File: src/rtl/pipelined_seg_adder_pkg.sv
// Shared helpers for the segmented pipelined adder: segment count and
// parameter legality check.
package pipelined_seg_adder_pkg;

  function automatic int nseg(input int w, input int s);
    return (s > 0) ? (w / s) : 0;
  endfunction

  function automatic bit seg_ok(input int w, input int s);
    return (s > 0) && (w >= s) && ((w % s) == 0);
  endfunction

endpackage

File: src/rtl/pipelined_seg_adder_seg_add_stage.sv
// Combinational S-bit adder slice; also reports the carry into its own MSB
// so the top segment can derive signed overflow.
module seg_add_stage #(
  parameter int S = 8
) (
  input  logic [S-1:0] a_seg,
  input  logic [S-1:0] b_seg,
  input  logic         ci,
  output logic [S-1:0] s_seg,
  output logic         co,
  output logic         msb_ci
);

  logic [S:0] total;

  assign total  = {1'b0, a_seg} + {1'b0, b_seg} + {{S{1'b0}}, ci};
  assign s_seg  = total[S-1:0];
  assign co     = total[S];
  assign msb_ci = a_seg[S-1] ^ b_seg[S-1] ^ s_seg[S-1];

endmodule

File: src/rtl/pipelined_seg_adder.sv
// W-bit add/subtract resolved one S-bit segment per pipeline stage; the
// carry between segments crosses exactly one register.
module pipelined_seg_adder
  import pipelined_seg_adder_pkg::*;
#(
  parameter int W = 16,
  parameter int S = 8
) (
  input  logic         clk,
  input  logic         rst_n,
  input  logic         in_valid,
  output logic         in_ready,
  input  logic [W-1:0] a,
  input  logic [W-1:0] b,
  input  logic         cin,
  input  logic         sub,
  output logic         out_valid,
  input  logic         out_ready,
  output logic [W-1:0] sum,
  output logic         cout,
  output logic         ovf
);

  localparam int NSEG = nseg(W, S);

  generate
    if (!seg_ok(W, S)) begin : g_bad_params
      $error("pipelined_seg_adder: W must be a non-zero multiple of S");
    end
  endgenerate

  // Handshake: a transfer happens on a rising edge where valid && ready.
  // The whole pipe advances as one unit whenever the last stage is empty
  // or its result is being taken, so in_ready never depends on in_valid.
  logic adv;

  logic         v_r   [NSEG];
  logic [W-1:0] a_r   [NSEG];
  logic [W-1:0] b_r   [NSEG];
  logic [W-1:0] sum_r [NSEG];
  logic         c_r   [NSEG];
  logic         msb_r;

  logic         v_in   [NSEG];
  logic [W-1:0] a_in   [NSEG];
  logic [W-1:0] b_in   [NSEG];
  logic [W-1:0] sum_in [NSEG];
  logic         ci_in  [NSEG];
  logic [W-1:0] sum_nx [NSEG];

  logic [S-1:0] s_seg [NSEG];
  logic         co_w  [NSEG];
  logic         msb_w [NSEG];

  assign adv      = !v_r[NSEG-1] || out_ready;
  assign in_ready = adv;

  always_comb begin
    // Stage 0 sees the conditioned operands; later stages see the skew buffer.
    v_in[0]   = in_valid && adv;
    a_in[0]   = a;
    b_in[0]   = b ^ {W{sub}};
    ci_in[0]  = sub | cin;
    sum_in[0] = '0;
    for (int k = 1; k < NSEG; k++) begin
      v_in[k]   = v_r[k-1];
      a_in[k]   = a_r[k-1];
      b_in[k]   = b_r[k-1];
      ci_in[k]  = c_r[k-1];
      sum_in[k] = sum_r[k-1];
    end
    for (int k = 0; k < NSEG; k++) begin
      sum_nx[k]            = sum_in[k];
      sum_nx[k][k*S +: S]  = s_seg[k];
    end
  end

  for (genvar g = 0; g < NSEG; g++) begin : g_seg
    seg_add_stage #(.S(S)) u_seg (
      .a_seg  (a_in[g][g*S +: S]),
      .b_seg  (b_in[g][g*S +: S]),
      .ci     (ci_in[g]),
      .s_seg  (s_seg[g]),
      .co     (co_w[g]),
      .msb_ci (msb_w[g])
    );
  end

  always_ff @(posedge clk or negedge rst_n) begin
    if (!rst_n) begin
      for (int k = 0; k < NSEG; k++) begin
        v_r[k]   <= 1'b0;
        a_r[k]   <= '0;
        b_r[k]   <= '0;
        sum_r[k] <= '0;
        c_r[k]   <= 1'b0;
      end
      msb_r <= 1'b0;
    end else if (adv) begin
      for (int k = 0; k < NSEG; k++) begin
        v_r[k]   <= v_in[k];
        a_r[k]   <= a_in[k];
        b_r[k]   <= b_in[k];
        sum_r[k] <= sum_nx[k];
        c_r[k]   <= co_w[k];
      end
      msb_r <= msb_w[NSEG-1];
    end
  end

  assign out_valid = v_r[NSEG-1];
  assign sum       = sum_r[NSEG-1];
  assign cout      = c_r[NSEG-1];
  assign ovf       = msb_r ^ c_r[NSEG-1];

endmodule
File: config.mk
export PLATFORM = ihp-sg13g2
export DESIGN_NAME = pipelined_seg_adder
export DESIGN_NICKNAME = d
export VERILOG_FILES = /design/src/rtl/pipelined_seg_adder_pkg.sv /design/src/rtl/pipelined_seg_adder_seg_add_stage.sv /design/src/rtl/pipelined_seg_adder.sv
export SDC_FILE = /design/constraint.sdc
export NUM_CORES = 1
export LEC_CHECK = 0
export BUFFER_PORTS_ARGS = -buffer_cell sg13g2_buf_4
export CAP_MARGIN = 5
export CORE_AREA = 24 24 121 163
export DETAILED_ROUTE_END_ITERATION = 12
export DIE_AREA = 0 0 145 187
export PLACE_DENSITY = 0.56
export REMOVE_ABC_BUFFERS = 1
export SETUP_SLACK_MARGIN = 0.05
export SYNTH_ARGS = -nofsm -noshare
export SYNTH_HDL_FRONTEND = slang
export SYNTH_SLANG_ARGS = --single-unit
File: constraint.sdc
create_clock -name clk -period 1.7 [get_ports clk]
set_input_delay 0.17 -clock clk [delete_from_list [all_inputs] [get_ports clk]]
set_output_delay 0.17 -clock clk [all_outputs]
set_load 0.005 [all_outputs]
File: ihp-sg13g2_excerpts/config.mk
# Some lines of ihp-sg13g2/config.mk
# The design's config.mk overrides what is set with ?=.
export DONT_USE_CELLS += \
sg13g2_lgcp_1 \
sg13g2_sighold \
sg13g2_slgcp_1 \
sg13g2_dfrbp_2
export IO_PLACER_V ?= Metal2
export IO_PLACER_H ?= Metal3
export MIN_ROUTING_LAYER    ?= Metal2
export MAX_ROUTING_LAYER    ?= Metal5
File: ihp-sg13g2_excerpts/tech.lef
# Some lines of ihp-sg13g2/lef/sg13g2_tech.lef
LAYER Metal2
  TYPE ROUTING ;
  DIRECTION VERTICAL ;
  PITCH 0.48 ;
  WIDTH 0.20 ;
END Metal2
LAYER Metal3
  TYPE ROUTING ;
  DIRECTION HORIZONTAL ;
  PITCH 0.42 ;
  WIDTH 0.20 ;
END Metal3
LAYER Metal4
  TYPE ROUTING ;
  DIRECTION VERTICAL ;
  PITCH 0.48 ;
  WIDTH 0.20 ;
END Metal4
LAYER Metal5
  TYPE ROUTING ;
  DIRECTION HORIZONTAL ;
  PITCH 0.42 ;
  WIDTH 0.20 ;
END Metal5
# Some lines of ihp-sg13g2/lef/sg13g2_stdcell.lef
SITE CoreSite
  CLASS CORE ;
  SIZE 0.48 BY 3.78 ;
END CoreSite
File: ihp-sg13g2_excerpts/setRC.tcl
# Some lines of ihp-sg13g2/setRC.tcl
# Resistance in kohm and capacitance in pF, per um of wire. Final timing uses extracted values instead.
set_layer_rc -layer Metal2 -resistance 2.53519E-03 -capacitance 1.69121E-04
set_layer_rc -layer Metal3 -resistance 1.54329E-03 -capacitance 1.82832E-04
set_layer_rc -layer Metal4 -resistance 6.31424E-04 -capacitance 1.66454E-04
set_layer_rc -layer Metal5 -resistance 6.84051E-04 -capacitance 8.57431E-05
set_wire_rc -signal -resistance 2.07259E-03 -capacitance 1.73072E-04
set_wire_rc -clock -resistance 2.48603E-03 -capacitance 1.44812E-04
File: ihp-sg13g2_excerpts/cells.lib
/* An excerpt, not the whole library; the values are those that the flow read. Cells: for some kinds
   of gate, the type with the most total area after synthesis of run 1. Some cells of the worst
   setup path after layout of run 1 are included. Some of that path's arcs have their delay table,
   in full. Where several tables fit an arc's edges, the slowest sets its delay; tables that set no
   delay on this path are left out. Everything else is left out. */
/* ihp-sg13g2/lib/sg13g2_stdcell_typ_1p20V_25C.lib */
library (sg13g2_stdcell_typ_1p20V_25C) {
  delay_model : table_lookup;
  capacitive_load_unit (1,pf);
  leakage_power_unit : "1pW";
  time_unit : "1ns";
  voltage_unit : "1V";
  nom_temperature : 25;
  nom_voltage : 1.2;
  operating_conditions (sg13g2_stdcell_typ_1p20V_25C) {
    process : 1;
    temperature : 25;
    voltage : 1.2;
  }
  lu_table_template (TIMING_DELAY_7x7ds1) {
    variable_1 : input_net_transition;
    variable_2 : total_output_net_capacitance;
  }
  cell (sg13g2_dfrbpq_1) {
    area : 48.9888;
    cell_leakage_power : 510.516;
    pin (Q) {
      direction : "output";
      function : "IQ";
    }
    pin (CLK) {
      direction : "input";
      capacitance : 0.00276968;
      rise_capacitance : 0.00296935;
      fall_capacitance : 0.00253673;
    }
    pin (D) {
      direction : "input";
      capacitance : 0.00141962;
      rise_capacitance : 0.00140953;
      fall_capacitance : 0.00142972;
    }
    pin (RESET_B) {
      direction : "input";
      capacitance : 0.00508666;
      rise_capacitance : 0.00509659;
      fall_capacitance : 0.00507838;
    }
    ff (IQ,IQN) {
      clear : "RESET_B'";
      clocked_on : "CLK";
      next_state : "D";
    }
  }
  cell (sg13g2_mux2_1) {
    area : 18.144;
    cell_leakage_power : 246.339;
    pin (X) {
      direction : "output";
      function : "(!S*A0)+(S*A1)";
    }
    pin (A0) {
      direction : "input";
      capacitance : 0.00278055;
      rise_capacitance : 0.00282301;
      fall_capacitance : 0.00273808;
    }
    pin (A1) {
      direction : "input";
      capacitance : 0.00288461;
      rise_capacitance : 0.0029269;
      fall_capacitance : 0.00284232;
    }
    pin (S) {
      direction : "input";
      capacitance : 0.00505031;
      rise_capacitance : 0.00509659;
      fall_capacitance : 0.00500403;
    }
  }
  cell (sg13g2_o21ai_1) {
    area : 9.072;
    cell_leakage_power : 126.64;
    pin (Y) {
      direction : "output";
      function : "!((A1+A2)*B1)";
      timing () {
        related_pin : "A2";
        timing_sense : negative_unate;
        timing_type : combinational;
        cell_fall (TIMING_DELAY_7x7ds1) {
          index_1 ("0.0186, 0.0966, 0.174, 0.3294, 0.6408, 1.263, 2.5074");
          index_2 ("0.001, 0.0234, 0.039, 0.0648, 0.108, 0.18, 0.3");
          values ( \
            "0.0393224, 0.133673, 0.19786, 0.304057, 0.481726, 0.777599, 1.27088", \
            "0.0625656, 0.168741, 0.233757, 0.340186, 0.518086, 0.81456, 1.30742", \
            "0.0752713, 0.197652, 0.26575, 0.373535, 0.551716, 0.848064, 1.34173", \
            "0.0903018, 0.244209, 0.320506, 0.435625, 0.617644, 0.914489, 1.40805", \
            "0.105905, 0.314431, 0.408094, 0.540585, 0.739224, 1.04678, 1.54334", \
            "0.119384, 0.412472, 0.536391, 0.703169, 0.938571, 1.28172, 1.80436", \
            "0.127418, 0.532428, 0.707497, 0.935265, 1.23622, 1.65535, 2.25106" \
          );
        }
      }
    }
    pin (A1) {
      direction : "input";
      capacitance : 0.00337155;
      rise_capacitance : 0.00346418;
      fall_capacitance : 0.00327892;
    }
    pin (A2) {
      direction : "input";
      capacitance : 0.0033406;
      rise_capacitance : 0.00352754;
      fall_capacitance : 0.00315366;
    }
    pin (B1) {
      direction : "input";
      capacitance : 0.00320963;
      rise_capacitance : 0.00329962;
      fall_capacitance : 0.00311964;
    }
  }
  cell (sg13g2_xnor2_1) {
    area : 14.5152;
    cell_leakage_power : 194.767;
    pin (Y) {
      direction : "output";
      function : "!(A^B)";
      timing () {
        related_pin : "A";
        timing_sense : positive_unate;
        timing_type : combinational;
        when : "B";
        cell_fall (TIMING_DELAY_7x7ds1) {
          index_1 ("0.0186, 0.0966, 0.174, 0.3294, 0.6408, 1.263, 2.5074");
          index_2 ("0.001, 0.0234, 0.039, 0.0648, 0.108, 0.18, 0.3");
          values ( \
            "0.071193, 0.16795, 0.232227, 0.338121, 0.51493, 0.809684, 1.30039", \
            "0.106734, 0.203694, 0.26812, 0.374088, 0.551458, 0.84564, 1.33683", \
            "0.130174, 0.227612, 0.291968, 0.397946, 0.575111, 0.869976, 1.36067", \
            "0.163839, 0.262362, 0.326809, 0.43271, 0.609731, 0.904456, 1.39557", \
            "0.210486, 0.31224, 0.376005, 0.482153, 0.658833, 0.953468, 1.44452", \
            "0.269102, 0.378545, 0.442499, 0.54727, 0.723865, 1.01858, 1.50942", \
            "0.341313, 0.465667, 0.529794, 0.635591, 0.811128, 1.10565, 1.59615" \
          );
        }
      }
    }
    pin (A) {
      direction : "input";
      capacitance : 0.00562179;
      rise_capacitance : 0.00565498;
      fall_capacitance : 0.0055886;
    }
    pin (B) {
      direction : "input";
      capacitance : 0.00508831;
      rise_capacitance : 0.00510961;
      fall_capacitance : 0.00506701;
    }
  }
}
Yosys cells after proc, flatten, opt, wreduce, memory -nomap -nowiden
Index checks and enable logic that the tools add are counted.

Add/subtract/negate cells: 4. Bitwise logic cells: 5. Reductions and logical operators: 3.

Operators by type and width (number): adder 8 x 8 -> 9 bit (2); adder 9 x 1 -> 9 bit (2); XOR 16 bit (1); XOR 1 bit (3); logical AND 1 bit (1); logical NOT 1 bit (1); logical OR 1 bit (1); OR 1 bit (1).

Register bits: 61. Bits of input ports: 38. Output and inout port bits: 20. Logic and storage cells: 21.

Logic depth before layout (Yosys ltp)
Gate-level depths: netlist of run 1.

Word-level depth: 3. Mapped depth: 8. Depth with buffers taken out: 7.

Cells and area by module
A second synthesis of run 1 with hierarchy kept.

Cells, all modules: 230. Area, all modules: 4730.1 µm².

Modules (own cells, without submodules): pipelined_seg_adder (times used 1, cells each 116, area an instance 3525.4 µm², seq. area each 2204.5 µm²); seg_add_stage (times used 2, cells each 57, area an instance 602.3 µm², seq. area each 0.0 µm²).

Least setup slack after synthesis of run 1
OpenSTA, ideal clock, no wires.

Kind: input -> register. Start: input port b[1]. End: register sum_r, in the netlist sum_in[7]. Library setup time: 128 ps. Data arrival time: 1151 ps. Data required time: 1572 ps. Setup slack: 421 ps. Stages: 8. Buffers on the path: 1. Cell sequence: buf_8 -> a22oi_1 -> nand2_2 -> a221oi_1 -> or4_1 -> nand4_1 -> xnor2_1 -> o21ai_1.

Longest elaborated chain between the ends: 3.

Ends and longest elaborated chain: start, declared (RTL line pipelined_seg_adder.sv:14) `input logic [W-1:0] b,`; XOR 16 bit (RTL line pipelined_seg_adder.sv:62) `b_in[0] = b ^ {W{sub}};`; adder 8 x 8 -> 9 bit (RTL line pipelined_seg_adder_seg_add_stage.sv:16) `assign total = {1'b0, a_seg} + {1'b0, b_seg} + {{S{1'b0}}, ci};`; adder 9 x 1 -> 9 bit (RTL line pipelined_seg_adder_seg_add_stage.sv:16); end signal, assigned by index (RTL line pipelined_seg_adder.sv:104) `sum_r[k] <= sum_nx[k];`; end, declared (RTL line pipelined_seg_adder.sv:40) `logic [W-1:0] sum_r [NSEG];`.

No other way between the ends. A chain may end at the register's enable or synchronous reset.

Final worst setup path of run 1
Start: register b_r, in the netlist b_in[8]. End: register sum_r, in the netlist sum[15].

Longest elaborated chain between the ends: 2.

Ends and longest elaborated chain: start, declared (RTL line pipelined_seg_adder.sv:39) `logic [W-1:0] b_r [NSEG];`; start signal, assigned by index (RTL line pipelined_seg_adder.sv:103) `b_r[k] <= b_in[k];`; adder 8 x 8 -> 9 bit (RTL line pipelined_seg_adder_seg_add_stage.sv:16); adder 9 x 1 -> 9 bit (RTL line pipelined_seg_adder_seg_add_stage.sv:16).

No other way between the ends.

Cells and area after synthesis of run 1, for the excerpt's cell types
Cells by type: dfrbpq_1 (number 45, area of all instances 2204.5 µm²); xnor2_1 (number 34, area of all instances 493.5 µm²); o21ai_1 (number 46, area of all instances 417.3 µm²); mux2_1 (number 16, area of all instances 290.3 µm²); types not in the excerpt (28) (number 167, area of all instances 1609.2 µm²); all cells (number 308, area of all instances 5014.9 µm²).

Slew, load and delay along the final worst setup path of run 1
With extracted wires. A load is pins plus wire; the timer also models wire resistance, so a delay can differ from the table's value at that load.

Kind: register -> register. Clock arrival at the launching flip-flop: 0.2273 ns.

Arcs: dfrbpq_1 (timing arc CLK->Q, edge in and out rise->rise, input wire delay 0.0000 ns, slew at the input 0.0424 ns, fanout 6, load capacitance 0.0263 pF, arc delay 0.2410 ns, output arrival 0.4683 ns); a21oi_1 (timing arc A2->Y, edge in and out rise->fall, input wire delay 0.0002 ns, slew at the input 0.1124 ns, fanout 1, load capacitance 0.0045 pF, arc delay 0.0927 ns, output arrival 0.5612 ns); nor3_1 (timing arc B->Y, edge in and out fall->rise, input wire delay 0.0000 ns, slew at the input 0.0571 ns, fanout 4, load capacitance 0.0203 pF, arc delay 0.2566 ns, output arrival 0.8178 ns); o21ai_1 (timing arc A2->Y, edge in and out rise->fall, input wire delay 0.0004 ns, slew at the input 0.2813 ns, fanout 1, load capacitance 0.0044 pF, arc delay 0.1077 ns, output arrival 0.9259 ns); buf_2 (timing arc A->X, edge in and out fall->fall, input wire delay 0.0000 ns, slew at the input 0.0669 ns, fanout 5, load capacitance 0.0230 pF, arc delay 0.1132 ns, output arrival 1.0391 ns); nor4_1 (timing arc B->Y, edge in and out fall->rise, input wire delay 0.0004 ns, slew at the input 0.0478 ns, fanout 1, load capacitance 0.0047 pF, arc delay 0.1650 ns, output arrival 1.2045 ns); nor3_1 (timing arc B->Y, edge in and out rise->fall, input wire delay 0.0000 ns, slew at the input 0.1445 ns, fanout 3, load capacitance 0.0184 pF, arc delay 0.1273 ns, output arrival 1.3318 ns); xnor2_1 (timing arc A->Y, edge in and out fall->fall, input wire delay 0.0004 ns, slew at the input 0.0910 ns, fanout 1, load capacitance 0.0037 pF, arc delay 0.1158 ns, output arrival 1.4479 ns); o21ai_1 (timing arc A2->Y, edge in and out fall->rise, input wire delay 0.0000 ns, slew at the input 0.0668 ns, fanout 1, load capacitance 0.0024 pF, arc delay 0.0868 ns, output arrival 1.5347 ns).

Data arrival time: 1.5347 ns. Data required time: 1.8055 ns. Setup slack: 0.2708 ns.

==> results of run 1 <==
==> synthesized netlist by cell type <==
cell and count:
a21o_1 5, a21oi_1 21, a221oi_1 8, a22oi_1 4, and2_1 4, and3_1 1, and4_1 1, buf_1 7
buf_4 1, buf_8 5, dfrbpq_1 45, inv_1 13, inv_2 1, mux2_1 16, nand2_1 34, nand2_2 1
nand2b_1 6, nand3_1 4, nand3b_1 2, nand4_1 4, nor2_1 16, nor2b_1 3, nor2b_2 2, nor3_1 8
nor4_1 2, o21ai_1 46, or2_1 1, or2_2 1, or3_1 2, or4_1 1, xnor2_1 34, xor2_1 9
==> placed cells by master (no fill, tap or decap), types with 2 or more instances in the layout <==
cell type	count
xor2_1	9
nor2b_2	2
buf_1	23
nand4_1	4
a22oi_1	4
nand2_1	34
nand3b_1	2
and2_1	4
nor4_1	2
buf_2	5
o21ai_1	46
nor3_1	8
nor2b_1	3
or3_1	2
nand3_1	4
buf_4	66
a21o_1	5
a21oi_1	21
a221oi_1	8
nor2_1	16
inv_1	16
xnor2_1	34
mux2_1	16
dfrbpq_1	45
nand2b_1	6
==> power groups by stage <==
| stage | Combinational (uW) | Clock [uW] | Sequential [uW] |
|---|---|---|---|
| 2_1_floorplan | 416 | 0 | 1900 |
| 3_3_place_gp | 807 | 0 | 1930 |
| 3_5_place_dp | 815 | 0 | 1930 |
| 4_1_cts | 816 | 445 | 1920 |
| 5_1_grt | 910 | 478 | 1940 |
| 6_report | 816 | 428 | 1910 |
==> final cells by class <==
class	count	area (um2)	area share (%)
Clock buffer	9	130.6	2.171
Clock inverter	3	16.33	0.2713
Inverter	14	78.02	1.296
Multi-Input combinational cell	236	2549	42.36
Sequential cell	45	2205	36.63
Timing Repair Buffer	85	1040	17.27
==> cell families (layout without fill, tap and decap cells) <==
kind of cell	after synthesis	in the layout	share of synthesized area [%]
and+or+nand+nor	93	93	16.03
AOI/OAI and AO/OA	84	84	16.57
DFF	45	45	43.96
xor gates and xnor gates	43	43	12.45
buffers and inverters	27	111	5.210
muxes	16	16	5.789
==> per-stage QoR <==
step	area (um2)	power, uW
after global placement	5831	2735
after detailed placement	5831	2746
after global routing	6018	3326
after CTS	5978	3178
after floorplan	4832	2315
final	6018	3154
==> layer usage <==
layer	vias up	part of all wire, %	wire (um)
Metal2	1038	58	5639
Metal4	0	3.1	308
Metal5	-	0	0
Metal3	42	39	3845
Metal1	1272	-	-
==> path summary, 6_finish.rpt <==
| kind | start | endpoint | slack [ns] | depth (start not counted) |
|---|---|---|---|---|
| setup / recovery | b_in[8] | sum[15] | 0.27 | 8 |
| hold / removal | a[12] | a_in[12] | 0.1 | 3 |
| setup reg to reg | b_in[8] | sum[15] | 0.27 | 8 |
| hold reg to reg | sum_in[2] | sum_in[2] | 0.29 | 2 |
| max in group asynchronous | rst_n | sum_in[5] | 1.06 | 3 |
| min in group asynchronous | rst_n | b_in[13] | 0.16 | 1 |
==> critical path, cell delays in order, from the launching register on <==
cell and delay (ns):
dfrbpq_1 0.24, a21oi_1 0.09, nor3_1 0.26, o21ai_1 0.11, buf_2 0.11, nor4_1 0.16, nor3_1 0.13, xnor2_1 0.12
o21ai_1 0.09
==> state kept, by name, indices dropped and copies added (netlist names) <==
signal	cells
a_in	8
b_in	8
c_r	1
cout	1
msb_r	1
out_valid	1
sum	16
sum_in	8
v_in	1
==> impl_metrics.ini, run 1 <==
[final_layout]
diodes = 0
nFillCells = 815
drive_gt1_share_pct = 19.39
nNetsFinal = 429
fin_cells = 392
fin_util_pct = 45.61
area_growth_pct = 20.01

[power]
p_sw_uw = 697.4
power.density_nw_per_um2 = 524.0
ir_worst_vdd_mv = 2.130
p_int_uw = 2456
pwr-share-seq_pct = 60.5
swShare_pct = 22.11
clockPowerShare_pct = 13.6
p_leak_uw = 0.4807
combPwrFrac_pct = 25.9

[clock_tree]
clk-insertion-delay-late_ns = 0.23
cts_sinks = 45
cts_root_buffer = buf_4
postCtsSetupBuffers = 0
cts_tree = done
clockBufferDepth = 2
postCtsResizedCells = 0
cts-hold-fix-buffers = 0
cts_max_level = 3
cts_made_buffers = 9
path_clk_slew_ns = 0.05

[sta]
drv_fanout = 0
tightest_slew_ns = 0.3104
drv_slew = 0
setup_ws_ns = 0.2708
max_freq_mhz = 699.7
rsz0062_at_grt = no
finClkSkew_ns = 0.004045
fin_tns_setup_ns = 0
hold_viol = 0
fin_crit_ns = 1.429
hold_ws_ns = 0.09714
min_period_over_period_pct = 84.07
setup_viol = 0
relSlewSlack_pct = 87.62

[routing]
dr.pass1.iters = 4
wl_per_cell_um = 24.98
viasPerCell = 6.000
ant_nets = 0
drt_iter0_markers = 125
drc = 0
num_vias = 2352
postRouteWirelength_um = 9793

[global_routing]
metal3_usage_pct = 6.937
grt_overflow = 0
grt_max_degree = 9
grt_pass1_wl_um = 15410
grt_usage_pct = 5.172
busiest_layer = Metal2
grt_pass1_vias = 2362
gr-usage-metal4_pct = 0
grt.metal2_usage_pct = 14.87
antenna_found_initial = 0

[logic_synthesis]
ys_top_cells_by_area = dfrbpq_1, xnor2_1, o21ai_1
ys_seq_elements = 45
synth.distinct_cells = 32
netlist_instances = 308
yosysTopAreaCellShare_pct = 43.96
syn_area_um2 = 5015
avgSynthCellArea_um2 = 16.28
yosysSeqAreaShare_pct = 43.96
yosysWarningCount = 1
yosysTopAreaCell = dfrbpq_1

[floorplanning]
die_area_um2 = 27120
design.core.area_um2 = 13190
start_util_pct = 38.01
nWellTaps = 0
die_w_um = 145
rows = 36
io_pins = 58
dieHeight_um = 187

[worst_setup_path]
cp_max_fo = 6
crit_arrival_ns = 1.53
endpoint_kind = flop
crit_type = flop to flop
worstPathRequired_ns = 1.81
crit_path_start_kind = flop

[run]
maxCapViolations = 0

[min_path]
hold_path_class = input pin to flop

[outcome]
status = finished, final reports clean

[placement]
dp.cells = 375
hpwl_um = 8066
gp_congestion = 0.5091
place_ws_ns = 0.1534
portBuffers = 57
Power figures use the tool's default switching activity.
==> run 2: changes to the inputs <==
- clock period: 1.7 -> 1.46 ns (I/O delays scaled with it)
==> run 2 against run 1 <==
- register-to-register slack lost 0.097 ns
- flip-flop and latch count unchanged
- routed wire length increased by 2.0%
- clock skew shrank 0.00079 ns
- sequential power rose by 16%
- combinational power is 19% higher
- clock-buffer cell count did not move
- core utilization grew 0.92 points
- die area is the same
- clock power rose by 19%
- highest routed layer unchanged
==> impl_metrics.ini, run 2 (synthesized netlist as in run 1, its figures left out) <==
[routing]
num_vias = 2339
wl_metal4_um = 136
drc = 0
postRouteWirelength_um = 9993
ant_nets = 0
wl_metal3_um = 3848
wl_per_cell_um = 24.67
drt-metal2-wl_um = 6007
drt_iter0_markers = 162
viasPerCell = 5.775
dr.pass1.iters = 4

[global_routing]
grt_overflow = 0
grt_pass1_vias = 2372
metal3_usage_pct = 6.949
busiest_layer = Metal2
grt_usage_pct = 5.331
grt.metal2_usage_pct = 15.60
grt_pass1_wl_um = 15880
antenna_found_initial = 0
grt_max_degree = 9
gr-usage-metal4_pct = 0

[sta]
drv_fanout = 0
tightest_slew_ns = 0.2523
min_period_over_period_pct = 88.11
drv_slew = 0
fin_crit_ns = 1.286
max_freq_mhz = 777.4
relSlewSlack_pct = 89.94
setup_viol = 0
hold_viol = 0
rsz0062_at_grt = no
hold_ws_ns = 0.07738
finClkSkew_ns = 0.003253

[placement]
portBuffers = 57
gp_congestion = 0.4968
hpwl_um = 8211

[worst_setup_path]
cp_max_fo = 5
crit_path_start_kind = flop
endpoint_kind = flop
crit_arrival_ns = 1.40
timing.rr.end = sum[14]
r2r_slack_ns = 0.17
crit_type = flop to flop
r2r_cells = 8
rr_startpoint = b_in[12]
crit_start = b_in[12]
worstPathRequired_ns = 1.58

[final_layout]
layout_commonest_cell = buf_4
largest_reg_flops = 16
diodes = 0
fin_util_pct = 46.53
most-common-layout-cells = buf_4, o21ai_1, dfrbpq_1
drive_gt1_share_pct = 19.01
nNetsFinal = 442
area_growth_pct = 22.43

[floorplanning]
io_pins = 58
rows = 36
dieHeight_um = 187
nWellTaps = 0
start_util_pct = 38.01
die_area_um2 = 27120
design.core.area_um2 = 13190
die_w_um = 145

[clock_tree]
clockBufferDepth = 2
cts_sinks = 45
cts-hold-fix-buffers = 0
cts_max_level = 3
cts_tree = done
cts_root_buffer = buf_4
clk-insertion-delay-late_ns = 0.24
cts_made_buffers = 9
path_clk_slew_ns = 0.05

[min_path]
whs_path_depth = 3
holdCritStartpoint = a[12]
hold_path_end = a_in[12]
hold_path_class = input pin to flop

[outcome]
status = finished, final reports clean

[power]
power.total_uw = 3693
p_leak_uw = 0.4741
power.density_nw_per_um2 = 601.5
ir_worst_vdd_mv = 4.070

[run]
maxCapViolations = 0
run 2: cell count changes in the layout (fill, tap and decap cells not counted), sizes merged:
cell and change:
buf +13
run 2: how the worst max path moves through the flow:
stage | end | slack, ns | cells past startpoint
after floorplan | sum_in[4] | -1.0 | 4
final | sum[14] | 0.17 | 8
after detailed placement | sum_in[7] | 0.03 | 10
after global routing | sum[14] | 0.05 | 8
after global placement | sum_in[6] | 0.05 | 9
after CTS | cout | 0.07 | 7
run 2: through the flow:
stage               instance area [um2]  setup TNS, ns  setup WS [ns]  instances
global route                       6140              0        0.05065        405
CTS                                6118              0        0.07182        404
detailed placement                 5971              0        0.02963        392
floorplan                          4832         -23.98        -0.9988        295
global placement                   5971              0        0.04807        392
finish                             6140              0         0.1736        405
run 2: layout make-up:
class                   instances  area (um2)
clock inverters                 3       16.33
repair buffers                 98        1147
inverters                      14       78.02
fillers                       804        7054
multi-input cells             236        2564
flip-flops and latches         45        2205
clock buffers                   9       130.6
run 2: what timing repair did:
| action | 4_1_cts | 5_1_grt |
|---|---|---|
| setup endpoints to repair | 0 | 3 |
| setup buffers | 0 | 1 |
| resized for setup | 0 | 2 |
| endpoints found under the hold margin | 0 | 0 |
run 2: critical path, cell delays in order, from the launching register on:
cell,delay [ns]
dfrbpq_1,0.22
a22oi_1,0.15
nand3b_1,0.12
o21ai_1,0.20
buf_1,0.14
nor3_1,0.05
o21ai_1,0.11
xnor2_1,0.11
a21oi_1,0.07
run 2: layer usage:
layer / vias to the layer above / share of wire (%)
Metal1: 1297 / -
Metal2: 1016 / 60
Metal3: 26 / 39
Metal4: 0 / 1.4
Metal5: - / 0
run 2: power breakdown:
part	total (uW)	internal, uW	switching [uW]
logic	970	560	410
registers	2220	2080	139
clock network	508	233	275
==> run 3: changes to the inputs <==
- BUFFER_PORTS_ARGS: -buffer_cell sg13g2_buf_4 -> not set
- DONT_BUFFER_PORTS: not set -> 1
- PLACE_DENSITY: 0.56 -> 0.51
==> run 3 against run 2 <==
- global-route usage down 0.34 points
- setup slack better by 0.013 ns
- worst hold slack worse by 0.065 ns
- register-to-register slack about the same
- clock power about the same
- critical endpoint is now sum[15]
- largest power group unchanged
==> impl_metrics.ini, run 3 (synthesized netlist as in run 1, its figures left out) <==
[run]
maxCapViolations = 0

[clock_tree]
cts_max_level = 3
cts_made_buffers = 9
clockBufferDepth = 2
path_clk_slew_ns = 0.04
clk-insertion-delay-late_ns = 0.23
cts_tree = done
cts_sinks = 45
cts_root_buffer = buf_4

[worst_setup_path]
crit_type = flop to flop
worstPathRequired_ns = 1.57
crit_path_start_kind = flop
rr_startpoint = b_in[8]
crit_arrival_ns = 1.38
r2r_slack_ns = 0.19
endpoint_kind = flop
r2r_cells = 8
cp_max_fo = 6
timing.rr.end = sum[15]

[final_layout]
area_growth_pct = 3.329
drive_gt1_share_pct = 5.775
largest_reg_flops = 16
nFillCells = 853
diodes = 0
most-common-layout-cells = o21ai_1, dfrbpq_1, xnor2_1, nand2_1, a21oi_1
layout_commonest_cell = o21ai_1
nNetsFinal = 366

[sta]
drv_slew = 0
relSlewSlack_pct = 87.72
setup_ws_ns = 0.1867
hold_viol = 0
fin_crit_ns = 1.273
finClkSkew_ns = 0.002006
drv_fanout = 0
tightest_slew_ns = 0.3079
min_period_over_period_pct = 87.21
setup_viol = 0
max_freq_mhz = 785.4
rsz0062_at_grt = no

[placement]
hpwl_um = 7488
portBuffers = 0
place_ws_ns = 0.02936
gp_congestion = 0.5036

[floorplanning]
io_pins = 58
start_util_pct = 38.01
nWellTaps = 0
die_w_um = 145
die_area_um2 = 27120
dieHeight_um = 187
rows = 36
design.core.area_um2 = 13190

[power]
ir_worst_vdd_mv = 5.795
p_leak_uw = 0.5185
power.density_nw_per_um2 = 649.8
power.total_uw = 3367

[routing]
ant_nets = 0
drt_iter0_markers = 105
wl_per_cell_um = 29.02
drc = 0
num_vias = 2112
postRouteWirelength_um = 9549
viasPerCell = 6.419
dr.pass1.iters = 4

[global_routing]
grt_usage_pct = 4.987
grt_pass1_wl_um = 14740
antenna_found_initial = 0
grt_pass1_vias = 2110
grt_overflow = 0
grt_max_degree = 46

[outcome]
status = finished, final reports clean

[min_path]
hold_path_class = input pin to async pin
[run 3: through the flow]
step | hold WS, ns | TNS [ns] | area, um2 | utilization, % | instances
global route | 0.002506 | 0 | 5182 | 39.27 | 329
global placement | 0.2471 | 0 | 4964 | 37.62 | 313
floorplan | 0.2416 | -23.98 | 4832 | - | 295
finish | 0.01278 | 0 | 5182 | 39.27 | 329
CTS | 0.01867 | 0 | 5144 | 38.99 | 327
detailed placement | 0.2480 | 0 | 4964 | 37.62 | 313
[run 3: repair_timing]
| item | CTS | global route |
|---|---|---|
| hold endpoints to repair | 2 | 0 |
| setup buffers | 0 | 2 |
| gates resized for setup | 0 | 2 |
| endpoints found under the setup margin | 0 | 3 |
| hold buffers | 2 | 0 |
[run 3: metal layers]
layer	GRT usage (%)	routed length, um	vias to the layer above
Metal4	0	148	0
Metal1	-	-	1147
Metal2	13.91	5540	934
Metal3	7.001	3860	31
Metal5	0	0	-
[run 3: worst max path at each step]
stage                          from         to  slack [ns]
after CTS                   b_in[8]    sum[15]        0.08
after global routing        b_in[8]    sum[15]        0.07
after detailed placement       b[0]  sum_in[7]        0.03
final                       b_in[8]    sum[15]        0.19
after global placement         b[0]  sum_in[7]        0.04
after floorplan           out_valid  sum_in[4]        -1.0
[run 3: area by class of cell]
type	instances	area (um2)	area share (%)
repair buffers	22	188.7	3.641
multi-input cells	236	2564	49.47
inverters	14	78.02	1.506
clock inverters	3	16.33	0.3151
flip-flops and latches	45	2205	42.54
clock buffers	9	130.6	2.521
[run 3: power breakdown]
group          switching [uW]  internal (uW)  total [uW]
sequential                169           2080        2250
combinational             293            321         615
clock                     272            233         505
total                     735           2630        3370
[run 3: critical path, stage by stage, from the launching register on]
cell and delay [ns]:
dfrbpq_1 0.24, a21oi_1 0.10, nor3_2 0.15, o21ai_1 0.09, buf_4 0.09, nor4_1 0.19
nor3_2 0.10, xnor2_1 0.10, o21ai_1 0.08
